File: config.mk
export PLATFORM = asap7
export DESIGN_NAME = digit_scan_ctrl_flat
export DESIGN_NICKNAME = d
export VERILOG_FILES = /design/src/rtl/digit_scan_ctrl_pkg.sv /design/src/rtl/digit_scan_ctrl_if.sv /design/src/rtl/digit_scan_ctrl_next_enabled.sv /design/src/rtl/digit_scan_ctrl.sv /design/src/flat_wrapper.sv
export SDC_FILE = /design/constraint.sdc
export NUM_CORES = 1
export LEC_CHECK = 0
export ABC_AREA = 1
export BUFFER_PORTS_ARGS = -buffer_cell BUFx4_ASAP7_75t_R
export CAP_MARGIN = 30
export CORE_MARGIN = 2
export CORE_UTILIZATION = 40
export CORNER = TC
export DETAILED_ROUTE_END_ITERATION = 8
export PLACE_DENSITY_LB_ADDON = 0.1
export REMOVE_ABC_BUFFERS = 1
export SLEW_MARGIN = 20
export SYNTH_ARGS = -nofsm -noshare
export SYNTH_HDL_FRONTEND = slang
export SYNTH_SLANG_ARGS = --single-unit
export TNS_END_PERCENT = 30
File: constraint.sdc
# times in ps, capacitances in fF
create_clock -name clk -period 1130 [get_ports clk]
set_input_delay 282.5 -clock clk [delete_from_list [all_inputs] [get_ports clk]]
set_output_delay 282.5 -clock clk [all_outputs]
set_load 2 [all_outputs]
File: src/rtl/digit_scan_ctrl_pkg.sv
// -----------------------------------------------------------------------------
// scan_pkg
// Shared constants and types for the 8-digit seven-segment scan controller.
//   DIGITS / SEL_W / NIB_W : display geometry
//   scan_state_t           : scan FSM state (IDLE, DWELL)
//   sel_t, nib_t           : digit index and digit value types
//   nibble_at()            : extracts digit value idx from the packed data word
// -----------------------------------------------------------------------------
package scan_pkg;

    localparam int DIGITS = 8;
    localparam int SEL_W  = 3;
    localparam int NIB_W  = 4;

    typedef enum logic {
        IDLE  = 1'b0,
        DWELL = 1'b1
    } scan_state_t;

    typedef logic [SEL_W-1:0] sel_t;
    typedef logic [NIB_W-1:0] nib_t;

    function automatic nib_t nibble_at(input logic [DIGITS*NIB_W-1:0] d,
                                       input sel_t                    idx);
        return d[idx*NIB_W +: NIB_W];
    endfunction

endpackage

File: src/rtl/digit_scan_ctrl_if.sv
// -----------------------------------------------------------------------------
// digit_scan_ctrl_if
// Bundles the scan controller's control inputs and display-side outputs.
//   en, mask, data        : driven by the master (display top / host)
//   sel, nibble, active,
//   wrap, state           : driven by the slave (digit_scan_ctrl)
// All signals are level-sampled on the rising clock edge; there is no
// valid/ready handshake. state is a debug view of the scan FSM.
// -----------------------------------------------------------------------------
interface digit_scan_ctrl_if;
    import scan_pkg::*;

    logic                    en;
    logic [DIGITS-1:0]       mask;
    logic [DIGITS*NIB_W-1:0] data;
    sel_t                    sel;
    nib_t                    nibble;
    logic                    active;
    logic                    wrap;
    scan_state_t             state;

    modport master (
        output en, mask, data,
        input  sel, nibble, active, wrap, state
    );

    modport slave (
        input  en, mask, data,
        output sel, nibble, active, wrap, state
    );

endinterface

File: src/rtl/digit_scan_ctrl_next_enabled.sv
// -----------------------------------------------------------------------------
// next_enabled
// Purely combinational search for the next enabled digit strictly after cur,
// ascending, modulo DIGITS.
//   cur     : current digit index
//   mask    : digit enable bits
//   nxt     : next enabled digit (cur itself if it is the only one enabled,
//             cur if mask is all zero)
//   wrapped : the search crossed or landed back on cur (nxt <= cur)
// -----------------------------------------------------------------------------
module next_enabled
    import scan_pkg::*;
(
    input  sel_t              cur,
    input  logic [DIGITS-1:0] mask,
    output sel_t              nxt,
    output logic              wrapped
);

    sel_t cand;
    logic found;

    // Offsets 1..DIGITS; the last offset wraps to cur itself so a lone
    // enabled digit selects itself. The first hit wins.
    always_comb begin
        nxt   = cur;
        found = 1'b0;
        cand  = cur;
        for (int i = 1; i <= DIGITS; i++) begin
            cand = cur + sel_t'(i);
            if (!found && mask[cand]) begin
                nxt   = cand;
                found = 1'b1;
            end
        end
        wrapped = found && (nxt <= cur);
    end

endmodule

File: src/rtl/digit_scan_ctrl.sv
// -----------------------------------------------------------------------------
// digit_scan_ctrl
// Time-multiplexing scan controller for an 8-digit seven-segment display.
// Dwells TICK_DIV clocks on each enabled digit, skipping disabled digits.
//   clk   : system clock, rising edge
//   rst   : synchronous reset, active-high
//   bus   : slave side of digit_scan_ctrl_if
//           en     - scan enable (low freezes scanning)
//           mask   - digit enables, bit i enables digit i
//           data   - digit values, nibble i = data[4i+3:4i]
//           sel    - current digit index (to decoder A)
//           nibble - value of digit sel
//           active - mask bit of digit sel
//           wrap   - one-cycle pulse after a tick that completed a pass
//           state  - scan FSM state
// All outputs are registered.
// -----------------------------------------------------------------------------
module digit_scan_ctrl
    import scan_pkg::*;
#(
    parameter int unsigned TICK_DIV = 100000
)(
    input  logic              clk,
    input  logic              rst,
    digit_scan_ctrl_if.slave  bus
);

    localparam int               CNT_W    = $clog2(TICK_DIV);
    localparam logic [CNT_W-1:0] CNT_LAST = CNT_W'(TICK_DIV - 1);

    scan_state_t      state;
    scan_state_t      state_next;
    logic [CNT_W-1:0] cnt;
    logic [CNT_W-1:0] cnt_next;
    sel_t             sel;
    sel_t             sel_next;
    nib_t             nibble;
    logic             active;
    logic             wrap;
    logic             wrap_next;
    logic             go;
    logic             tick;
    sel_t             nxt;
    logic             wrapped;

    assign go = bus.en && (bus.mask != '0);

    next_enabled u_next_enabled (
        .cur     (sel),
        .mask    (bus.mask),
        .nxt     (nxt),
        .wrapped (wrapped)
    );

    // State register
    always_ff @(posedge clk) begin
        if (rst) begin
            state <= IDLE;
        end else begin
            state <= state_next;
        end
    end

    // Next-state logic
    always_comb begin
        state_next = state;
        case (state)
            IDLE:    if (go)  state_next = DWELL;
            DWELL:   if (!go) state_next = IDLE;
            default: state_next = IDLE;
        endcase
    end

    // Output / datapath next values. A tick needs go as well, so dropping
    // en (or clearing mask) on the last dwell cycle suppresses the advance.
    always_comb begin
        tick      = (state == DWELL) && go && (cnt == CNT_LAST);
        cnt_next  = '0;
        sel_next  = sel;
        wrap_next = 1'b0;
        if ((state == DWELL) && go) begin
            cnt_next = tick ? '0 : cnt + CNT_W'(1);
        end
        if (tick) begin
            sel_next  = nxt;
            wrap_next = wrapped;
        end
    end

    // nibble/active are taken from sel_next so they line up with sel and
    // follow data/mask with exactly one cycle of latency.
    always_ff @(posedge clk) begin
        if (rst) begin
            cnt    <= '0;
            sel    <= '0;
            nibble <= '0;
            active <= 1'b0;
            wrap   <= 1'b0;
        end else begin
            cnt    <= cnt_next;
            sel    <= sel_next;
            nibble <= nibble_at(bus.data, sel_next);
            active <= bus.mask[sel_next];
            wrap   <= wrap_next;
        end
    end

    assign bus.sel    = sel;
    assign bus.nibble = nibble;
    assign bus.active = active;
    assign bus.wrap   = wrap;
    assign bus.state  = state;

endmodule

File: src/flat_wrapper.sv
// flat-port wrapper written by rule: the top's interface ports become plain ports
module digit_scan_ctrl_flat import scan_pkg::*;
#(
    parameter int unsigned TICK_DIV = 100000
)
  (clk, rst, bus_en, bus_mask, bus_data, bus_sel, bus_nibble, bus_active, bus_wrap, bus_state);
  digit_scan_ctrl_if bus_i ();
  input  logic clk;
  input  logic rst;
  input wire logic [$bits(bus_i.en)-1:0] bus_en;
  input wire logic [$bits(bus_i.mask)-1:0] bus_mask;
  input wire logic [$bits(bus_i.data)-1:0] bus_data;
  output wire logic [$bits(bus_i.sel)-1:0] bus_sel;
  output wire logic [$bits(bus_i.nibble)-1:0] bus_nibble;
  output wire logic [$bits(bus_i.active)-1:0] bus_active;
  output wire logic [$bits(bus_i.wrap)-1:0] bus_wrap;
  output wire logic [$bits(bus_i.state)-1:0] bus_state;
  assign bus_i.en = bus_en;
  assign bus_i.mask = bus_mask;
  assign bus_i.data = bus_data;
  assign bus_sel = bus_i.sel;
  assign bus_nibble = bus_i.nibble;
  assign bus_active = bus_i.active;
  assign bus_wrap = bus_i.wrap;
  assign bus_state = bus_i.state;
  digit_scan_ctrl #(.TICK_DIV(TICK_DIV)) u_core (.clk(clk), .rst(rst), .bus(bus_i));
endmodule
==> impl_metrics.json, run 1 <==
{
  "run_status": "finished, final reports clean",
  "pwr-share-seq_pct": 48.5,
  "yosys.area_share.simple_pct": 36.7,
  "grt_pass1_vias": 3334,
  "yosys_warnings": 1,
  "cts_resized": 0,
  "arrival_ps": 754,
  "worst_pin_slew_ps": 237,
  "gr-total-overflow": 0,
  "finalSetupViolations": 0,
  "port_buffers": 52,
  "clock_sinks": 27,
  "synthCells": 418,
  "cts_max_level": 1,
  "synth_top_area_cell": "DFFHQNx1",
  "pwr-share-comb_pct": 28.6,
  "hpwl_um": 847,
  "critPathKind": "input pin to flop",
  "max_freq_mhz": 1410,
  "die-area_um2": 214,
  "synth_compound_area_share_pct": 34.2,
  "p_switching_mw": 0.0189,
  "cts_buffers": 3,
  "relSlewSlack_pct": 25.9,
  "ant_nets": 0,
  "cts_hold_buffers": 0,
  "powerDensity_nw_per_um2": 1130,
  "wirelength_um": 998,
  "row_count": 38,
  "fin_crit_ps": 711,
  "core_um2": 108,
  "worstSkewPairLatency_ps": 57,
  "grt_max_degree": 24,
  "sw_frac_of_total_pct": 32.3,
  "drc": 0,
  "die_h_um": 14.6,
  "drt-vias-per-instance": 6.50,
  "hp-class": "flop to flop",
  "tns_ps": 0,
  "end_kind": "flop",
  "ys_seq_elements": 27,
  "diodes": 0,
  "drive_above_1_share_pct": 20.4,
  "cts_setup_buffers": 0,
  "slew_viol_final": 0,
  "netlist.area_leader.share_pct": 17.5,
  "p_leak_nw": 45.4,
  "synthXorXnorAreaFrac_pct": 1.78,
  "gp_congestion": 0.531,
  "crit_path_max_fanout": 11,
  "cts_root_buf": "BUFx2",
  "ir_worst_vdd_uv": 562,
  "fin_skew_ps": 6.93,
  "ioPinCount": 53,
  "drtIter0Drc": 14,
  "layout_common_cells": "65 x NAND2x1, 64 x OAI21x1, 54 x INVx1, 52 x BUFx4, 45 x AOI21x1",
  "hold_slack_ps": 56.2,
  "path_clk_slew_ps": 54,
  "grt_util_all_layers_pct": 5.75,
  "multi_input_area_um2": 32.8,
  "rsz0062_at_grt": "false",
  "synth_fa_ha_area_share_pct": 0,
  "fill_cells": 619,
  "required_ps": 1173,
  "maxCapViolations": 0,
  "synth_area_leaders": "DFFHQNx1 17%, OAI21x1 17%, NAND2x1 13%",
  "netlist_area_um2": 45.1,
  "start_util_pct": 41.7,
  "vias": 3485,
  "cts_max_path_buffers": 2,
  "startpoint_type": "input pin",
  "grt_pass1_wl_mm": 1.62,
  "intPower_mw": 0.0395,
  "dr.pass1.iters": 2,
  "synth.avg_cell_area_um2": 0.108,
  "final_nets": 504,
  "ys_seq_area_share_pct": 17.5,
  "clkPwrFrac_pct": 22.9,
  "synth_comb_area_leader": "simple AND/OR/NAND/NOR gates",
  "area_growth_pct": 14.6,
  "die_width_um": 14.6,
  "final_common_cell": "NAND2x1",
  "regArea_um2": 7.87,
  "final-hold-violation-count": 0,
  "finalCritPeriodShare_pct": 62.9,
  "synth_cell_types": 30,
  "cts_tree": "done",
  "wl_per_cell_um": 1.86
}
[area by class of cell]
type	instances	share of cell area, %
multi-input cells	314	63.4
flip-flops and latches	27	15.2
repair buffers	56	11.3
inverters	59	5.14
well taps	76	4.29
clock buffers	3	0.423
clock inverters	1	0.226
[registers in the layout (all words and copies together), names as in the netlist]
| signal | count |
|---|---|
| u_core.bus.active | 1 |
| u_core.bus.sel | 3 |
| u_core.bus.state | 1 |
| u_core.cnt | 17 |
| u_core.bus.nibble | 4 |
| u_core.bus.wrap | 1 |
[worst paths after layout]
| path | start | to | slack (ps) | depth (start not counted) |
|---|---|---|---|---|
| worst min-delay path | u_core.cnt[10]$_SDFF_PP0_ | u_core.cnt[10]$_SDFF_PP0_ | 56 | 1 |
| worst max-delay path | bus_mask[4] | u_core.bus.nibble[2]$_SDFF_PP0_ | 419 | 18 |
| worst max register to register | u_core.bus.sel[0]$_SDFF_PP0_ | u_core.bus.nibble[2]$_SDFF_PP0_ | 457 | 16 |
| worst min register to register | u_core.cnt[10]$_SDFF_PP0_ | u_core.cnt[10]$_SDFF_PP0_ | 56 | 1 |
[worst max-delay path, stage by stage]
cell and delay (ps):
BUFx4 26, INVx1 12, NOR2x1 15, NOR2x1 25, AND2x2 29, OAI21x1 12, NAND2x1 35, INVx2 26
NOR3x2 28, AOI21x1 26, NAND2x2 27, AOI21x1 33, BUFx6f 42, NOR2x1 59, NAND2x1 22, AOI21x1 18
OAI21x1 13, NAND2x1 17
[layer usage]
| layer | vias to the layer above | routed length, µm | track usage, % |
|---|---|---|---|
| M7 | - | 0 | 0 |
| M5 | 0 | 33 | 1.41 |
| M2 | 1835 | 390 | 12.6 |
| M6 | 0 | 0 | 0 |
| M3 | 157 | 452 | 10.9 |
| M4 | 26 | 121 | 3.23 |
| M1 | 1467 | - | - |
[kinds of logic after synthesis]
family	Yosys count
and+or+nand+nor	173
AOI/OAI and AO/OA	136
buffers and inverters	77
DFF	27
xor gates and xnor gates	5
[through the flow]
| stage | cells | cell area (µm²) | util [%] | total power, mW | worst slack (ps) |
|---|---|---|---|---|---|
| 2_1_floorplan | 400 | 43.3 | - | 0.0398 | 316 |
| 3_3_place_gp | 529 | 50.9 | 47.1 | 0.0464 | 272 |
| 3_5_place_dp | 531 | 51.2 | 47.4 | 0.0465 | 355 |
| 4_1_cts | 535 | 51.5 | 47.7 | 0.0590 | 418 |
| 5_1_grt | 536 | 51.7 | 47.8 | 0.0605 | 399 |
| 6_report | 536 | 51.7 | 47.8 | 0.0584 | 419 |
[synth_stat cells (all sizes together)]
cell / number
AND2: 12
AND3: 25
AND4: 4
AND5: 2
AO21: 16
AOI21: 45
AOI211: 2
AOI22: 1
BUF: 18
DFFHQN: 27
INV: 59
NAND2: 67
NAND3: 5
NOR2: 40
NOR3: 6
OA21: 8
OAI21: 64
OR3: 6
OR4: 5
OR5: 1
XNOR2: 2
XOR2: 3
[power by group through the flow]
stage / registers, mW / clock network [mW] / logic [mW]
finish: 0.0284 / 0.0134 / 0.0167
global route: 0.0284 / 0.0146 / 0.0176
CTS: 0.0284 / 0.0138 / 0.0169
global placement: 0.0297 / 0 / 0.0167
floorplan: 0.0297 / 0 / 0.0101
detailed placement: 0.0297 / 0 / 0.0168
(Power assumes the default switching activity.)
==> run 2: changes to the inputs <==
--- a/config.mk
+++ b/config.mk
@@ -5,7 +5,7 @@
 export SDC_FILE = /design/constraint.sdc
 export NUM_CORES = 1
 export LEC_CHECK = 0
-export ABC_AREA = 1
+export ABC_AREA = 0
 export BUFFER_PORTS_ARGS = -buffer_cell BUFx4_ASAP7_75t_R
 export CAP_MARGIN = 30
 export CORE_MARGIN = 2
==> constraint.sdc (replaced) <==
# times in ps, capacitances in fF
create_clock -name clk -period 680 [get_ports clk]
set_input_delay 170 -clock clk [delete_from_list [all_inputs] [get_ports clk]]
set_output_delay 170 -clock clk [all_outputs]
set_load 2 [all_outputs]
==> run 2 against run 1 <==
Effect of this change:
- clock skew down 1.4 ps
- global-route usage down 0.77 points
- clock-buffer cell count increased by 1
- combinational power rose by 29%
- flip-flop and latch count did not move
- register-to-register slack got worse by 310 ps
- sequential share of layout area rose by 4.2 points
- wire length shrank 26%
- synthesized area fell by 24%
- final area down 22%
- critical path type is now flop to flop
- critical endpoint is now u_core.bus.nibble[0]$_SDFF_PP0_
- largest cell class unchanged
==> impl_metrics.json, run 2 <==
{
  "final-hold-violation-count": 0,
  "area_growth_pct": 17.9,
  "ys_async_sr_fraction_pct": 0,
  "grt_util_all_layers_pct": 4.99,
  "placed_area_um2": 40.1,
  "cts_hold_buffers": 0,
  "yosys.area_share.simple_pct": 42.8,
  "hp-class": "flop to flop",
  "relSlewSlack_pct": 54.2,
  "top_register": "u_core.cnt",
  "core_um2": 81.8,
  "clock_sinks": 27,
  "die_width_um": 13.3,
  "die_h_um": 13.3,
  "drtIter0Drc": 88,
  "synth_comb_area_leader": "simple AND/OR/NAND/NOR gates",
  "synth_top_area_cell": "DFFHQNx1",
  "finalInstanceArea_um2": 40.5,
  "synthXorXnorAreaFrac_pct": 4.76,
  "netlist_area_um2": 34.3,
  "max_freq_mhz": 1870,
  "reg_top3": "u_core.cnt: 17 flops, u_core.bus.nibble: 4 flops, u_core.bus.sel: 3 flops",
  "grt_pass1_wl_mm": 1.18,
  "synth.avg_cell_area_um2": 0.114,
  "r2r-start": "u_core.bus.sel[1]$_SDFF_PP0_",
  "drc": 0,
  "layout_common_cells": "52 x BUFx4, 46 x AND2x2, 30 x OR3x1, 30 x NAND2x1, 29 x INVx1",
  "cts_max_level": 1,
  "hpwl_um": 606,
  "yosysMostFrequentCell": "AND2x2",
  "ys_seq_elements": 27,
  "cts_max_path_buffers": 2,
  "wirelength_um": 740,
  "crit_top_cell": "AND2x2",
  "cts_setup_buffers": 0,
  "finalCritPeriodShare_pct": 78.6,
  "final_common_cell": "BUFx4",
  "drt-vias-per-instance": 6.43,
  "final_nets": 390,
  "cts_buffers": 3,
  "vias": 2651,
  "gp_congestion": 0.564,
  "synth_area_leaders": "DFFHQNx1 23%, AND2x2 12%, OA211x2 7.8%",
  "regArea_um2": 7.87,
  "worst_pin_slew_ps": 147,
  "cts_root_buf": "BUFx2",
  "cts_resized": 0,
  "p_leak_nw": 38.2,
  "gr-total-overflow": 0,
  "synth_fa_ha_area_share_pct": 0.382,
  "worstSkewPairLatency_ps": 52,
  "wl_per_cell_um": 1.80,
  "grt_pass1_vias": 2436,
  "startpoint_type": "flop",
  "cts_tree": "done",
  "netlist.area_leader.share_pct": 22.9,
  "ys_seq_area_share_pct": 22.9,
  "die-area_um2": 176,
  "path_clk_slew_ps": 46,
  "yosys_warnings": 1,
  "slew_viol_final": 0,
  "fill_cells": 464,
  "tns_ps": 0,
  "diodes": 0,
  "min_from": "u_core.bus.state$_SDFF_PP0_",
  "dr.pass1.iters": 2,
  "rsz0062_at_grt": "false",
  "ir_worst_vdd_uv": 1030,
  "row_count": 33,
  "start_util_pct": 42.0,
  "crit_slowest_cell": "DFFHQNx1",
  "ioPinCount": 53,
  "startpoint": "u_core.bus.sel[1]$_SDFF_PP0_",
  "end_kind": "flop",
  "max_stage_delay_ps": 86,
  "crit_chain": "BUFx3 -> AND2x2 -> XNOR2x2 -> OR3x1 -> AND4x1 -> AND3x2 -> OA31x2 -> XNOR2x1 -> AND2x2 -> OA21x2 -> AO21x1 -> AO32x1",
  "synthCells": 301,
  "crit_path_max_fanout": 24,
  "maxCapViolations": 0,
  "synth_compound_area_share_pct": 20.1,
  "grt_max_degree": 25,
  "fin_crit_ps": 535,
  "ant_nets": 0,
  "arrival_ps": 592,
  "synth_cell_types": 40,
  "finalSetupViolations": 0,
  "multi_input_area_um2": 23.4,
  "synth_common_cells": "46 x AND2x2, 30 x NAND2x1, 30 x OR3x1, 29 x INVx1, 27 x DFFHQNx1",
  "synth_flop_cell": "DFFHQNx1",
  "required_ps": 737,
  "largest_reg_flops": 17,
  "powerDensity_nw_per_um2": 2310,
  "run_status": "finished, final reports clean",
  "fin_skew_ps": 5.55,
  "critPathKind": "flop to flop",
  "port_buffers": 52,
  "drive_above_1_share_pct": 46.5
}
-- run 2: changes by cell type after synthesis, moves of 23 or more --
cell / delta
AND2x2: +34
NAND2x1: -35
OAI21x1: -60
INVx1: -25
NOR2x1: -31
AOI21x1: -42
OA211x2: +23
OR3x1: +24
-- run 2: area by class of cell --
cell class	count	share of cell area, %
Timing Repair Buffer	54	13.5
Multi-Input combinational cell	230	57.8
Sequential cell	27	19.4
Clock buffer	4	1.04
Tap cell	66	4.75
Inverter	31	3.46
-- run 2: path summary, 6_finish.rpt --
kind	slack, ps	depth (start not counted)	endpoint
hold reg to reg	59	2	u_core.cnt[4]$_SDFF_PP0_
setup / recovery	145	12	u_core.bus.nibble[0]$_SDFF_PP0_
setup reg to reg	145	12	u_core.bus.nibble[0]$_SDFF_PP0_
hold / removal	59	2	u_core.cnt[4]$_SDFF_PP0_
-- run 2: cell families (layout without fill, tap and decap cells) --
group | after synthesis | count (layout)
AO/OA/AOI/OAI | 59 | 59
AND/OR/NAND/NOR | 160 | 160
XOR/XNOR | 10 | 10
flip-flops | 27 | 27
adder cells (fa/ha/maj) | 1 | 1
buffers and inverters | 44 | 89
-- run 2: per-layer routing --
layer	routed length, µm	track usage [%]
M6	0	0
M2	324	11.6
M7	0	0
M4	92	3.41
M5	22	1.21
M3	301	8.40
-- run 2: power breakdown --
part           leakage, nW  internal (mW)  switching (mW)  total (mW)
Clock                0.512         0.0108          0.0141      0.0248
Combinational         31.7         0.0136         0.00807      0.0216
Sequential            5.96         0.0469        0.000244      0.0472
-- run 2: critical path: cells and delay by family, from the launching register on --
family	cells	cell delay, ps
compound gates	4	115
xor+xnor	2	84
buf+inv	1	52
flops	1	86
simple gates	5	197
-- run 2: per-stage QoR --
step / std cells / worst slack (ps) / hold slack (ps) / utilization (%) / power (mW)
finish: 412 / 145 / 59.0 / 49.5 / 0.0936
floorplan: 288 / 149 / 59.0 / - / 0.0617
detailed placement: 408 / 96.6 / 61.3 / 49.0 / 0.0710
CTS: 412 / 147 / 59.7 / 49.5 / 0.0943
global placement: 408 / 98.6 / 60.8 / 49.0 / 0.0710
global route: 412 / 125 / 60.4 / 49.5 / 0.0964
==> run 3: changes to the inputs <==
==> constraint.sdc (replaced) <==
# times in ps, capacitances in fF
create_clock -name clk -period 440 [get_ports clk]
set_input_delay 110 -clock clk [delete_from_list [all_inputs] [get_ports clk]]
set_output_delay 110 -clock clk [all_outputs]
set_load 2 [all_outputs]
==> run 3 against run 2 <==
Effect of this change:
- the flow now finishes with violations (negative setup slack)
- total power increased by 58%
- hold slack improved by 2.0 ps
- sequential share of layout area is 2.2 points lower
- register-to-register slack lost 150 ps
- combinational power increased by 72%
- critical path depth did not move
==> impl_metrics.json, run 3 (synthesized netlist as in run 2, its figures left out) <==
{
  "run_status": "finished with violations",
  "violations": "negative setup slack",
  "area_growth_pct": 32.7,
  "finalSetupViolations": 1,
  "relSlewSlack_pct": 85.1,
  "port_buffers": 52,
  "dr.pass1.iters": 3,
  "crit_slowest_cell": "DFFHQNx1",
  "use_m2_pct": 12.0,
  "finalCritPeriodShare_pct": 100,
  "end_kind": "flop",
  "core_um2": 81.8,
  "p_switching_mw": 0.0355,
  "cts_tree": "done",
  "dp_slack_ps": -40.7,
  "max_freq_mhz": 2270,
  "gr-max-usage-layer": "M2",
  "fin_crit_ps": 440,
  "die-area_um2": 176,
  "required_ps": 484,
  "powerDensity_nw_per_um2": 3260,
  "clkPwrFrac_pct": 25.8,
  "rsz0062_at_grt": "true",
  "start_util_pct": 42.0,
  "sw_frac_of_total_pct": 23.9,
  "max_stage_delay_ps": 76,
  "reg_top3": "u_core.cnt: 17 flops, u_core.bus.nibble: 4 flops, u_core.bus.sel: 3 flops",
  "pwr-share-seq_pct": 49.1,
  "startpoint_type": "flop",
  "crit_chain": "BUFx3 -> AND2x4 -> XNOR2x2 -> OR3x1 -> AND4x1 -> BUFx3 -> AND3x1 -> OR4x1 -> OA21x2 -> OA211x2 -> NOR2x1 -> AO32x2",
  "wl_per_cell_um": 1.80,
  "pwr-share-comb_pct": 25.1,
  "die_width_um": 13.3,
  "ant_nets": 0,
  "cts_max_level": 1,
  "cts_max_path_buffers": 2,
  "final-hold-violation-count": 0,
  "worstSkewPairLatency_ps": 52,
  "worst_pin_slew_ps": 47.7,
  "grt_pass1_wl_mm": 1.28,
  "drt-vias-per-instance": 6.28,
  "startpoint": "u_core.bus.sel[1]$_SDFF_PP0_",
  "reg2reg_to": "u_core.bus.active$_SDFF_PP0_",
  "drc": 0,
  "arrival_ps": 484,
  "critPathCapture": "u_core.bus.active$_SDFF_PP0_",
  "tns_ps": -0.217,
  "critPathKind": "flop to flop",
  "clock_sinks": 27,
  "gr-total-overflow": 0,
  "diodes": 0,
  "layout_common_cells": "52 x BUFx4, 44 x BUFx3, 42 x AND2x2, 30 x OR3x1, 30 x NAND2x1",
  "die_h_um": 13.3,
  "ir_worst_vdd_uv": 1480,
  "top_register": "u_core.cnt",
  "maxCapViolations": 0,
  "hpwl_um": 667,
  "intPower_mw": 0.113,
  "grt_max_degree": 24,
  "ioPinCount": 53,
  "placed_area_um2": 44.0,
  "hp-class": "flop to flop",
  "use_m4_pct": 3.32,
  "fin_skew_ps": 5.53,
  "final_common_cell": "BUFx4",
  "grt_pass1_vias": 2670,
  "wirelength_um": 832,
  "crit_path_max_fanout": 8,
  "cts_root_buf": "BUFx2",
  "r2r-start": "u_core.bus.sel[1]$_SDFF_PP0_",
  "cts_hold_buffers": 0,
  "finalInstanceArea_um2": 45.5,
  "crit_top_cell": "BUFx3",
  "grt_use_m3_pct": 10.0,
  "gp_congestion": 0.597,
  "final_nets": 440,
  "p_leak_nw": 48.9,
  "path_clk_slew_ps": 46,
  "grt_util_all_layers_pct": 5.41,
  "drtIter0Drc": 100,
  "slew_viol_final": 0,
  "row_count": 33,
  "drive_above_1_share_pct": 53.5,
  "layout_setup_ws_ps": -0.217,
  "largest_reg_flops": 17,
  "cts_buffers": 3,
  "r2r_slack_ps": -0.2,
  "vias": 2900,
  "reg2reg_depth": 12
}
## run 3: per-layer routing
| layer | wire length, µm | share of wire, % |
|---|---|---|
| M3 | 374 | 45 |
| M4 | 99 | 12 |
| M6 | 0 | 0 |
| M2 | 336 | 40 |
| M7 | 0 | 0 |
| M5 | 22 | 2.6 |
## run 3: how the worst min path moves through the flow
stage / from / endpoint / slack, ps / cells after the start
floorplan: u_core.bus.state$_SDFF_PP0_ / u_core.cnt[4]$_SDFF_PP0_ / 59 / 2
global placement: u_core.bus.state$_SDFF_PP0_ / u_core.cnt[4]$_SDFF_PP0_ / 63 / 2
detailed placement: u_core.bus.state$_SDFF_PP0_ / u_core.cnt[4]$_SDFF_PP0_ / 63 / 2
CTS: u_core.bus.state$_SDFF_PP0_ / u_core.cnt[4]$_SDFF_PP0_ / 61 / 2
global route: u_core.bus.state$_SDFF_PP0_ / u_core.cnt[4]$_SDFF_PP0_ / 66 / 2
finish: u_core.bus.state$_SDFF_PP0_ / u_core.cnt[4]$_SDFF_PP0_ / 61 / 2
## run 3: repair_timing
action | 4_1_cts | 5_1_grt
hold endpoints to repair | 0 | 0
resized for setup | 0 | 9
setup endpoints to repair | 0 | 6
setup buffers | 0 | 5
## run 3: critical path, delay by kind of cell (launching register included)
kind	cells	cell delay, ps
buffers and inverters	2	53
flip-flops	1	76
XOR/XNOR	1	40
AO/OA/AOI/OAI	3	106
AND/OR/NAND/NOR	6	155
## run 3: final cells by class
type,instances,area [µm²]
Fill cell,461,36.2
Multi-Input combinational cell,230,23.7
Timing Repair Buffer,104,10.2
Sequential cell,27,7.87
Tap cell,66,1.92
Inverter,31,1.40
Clock buffer,4,0.423
## run 3: power by group through the flow
stage	sequential, mW	combinational (mW)	clock (mW)
after global placement	0.0762	0.0368	0
after global routing	0.0729	0.0389	0.0405
final	0.0728	0.0372	0.0383
after floorplan	0.0762	0.0192	0
after detailed placement	0.0762	0.0369	0
after CTS	0.0728	0.0369	0.0391
## run 3: stage by stage
stage | total power, mW | std cells | hold WS, ps | util (%)
after floorplan | 0.0953 | 288 | 59.0 | -
after global placement | 0.113 | 449 | 62.6 | 53.8
after detailed placement | 0.113 | 449 | 62.6 | 53.8
after CTS | 0.149 | 453 | 61.1 | 54.3
after global routing | 0.152 | 462 | 65.9 | 55.7
final | 0.148 | 462 | 61.0 | 55.7
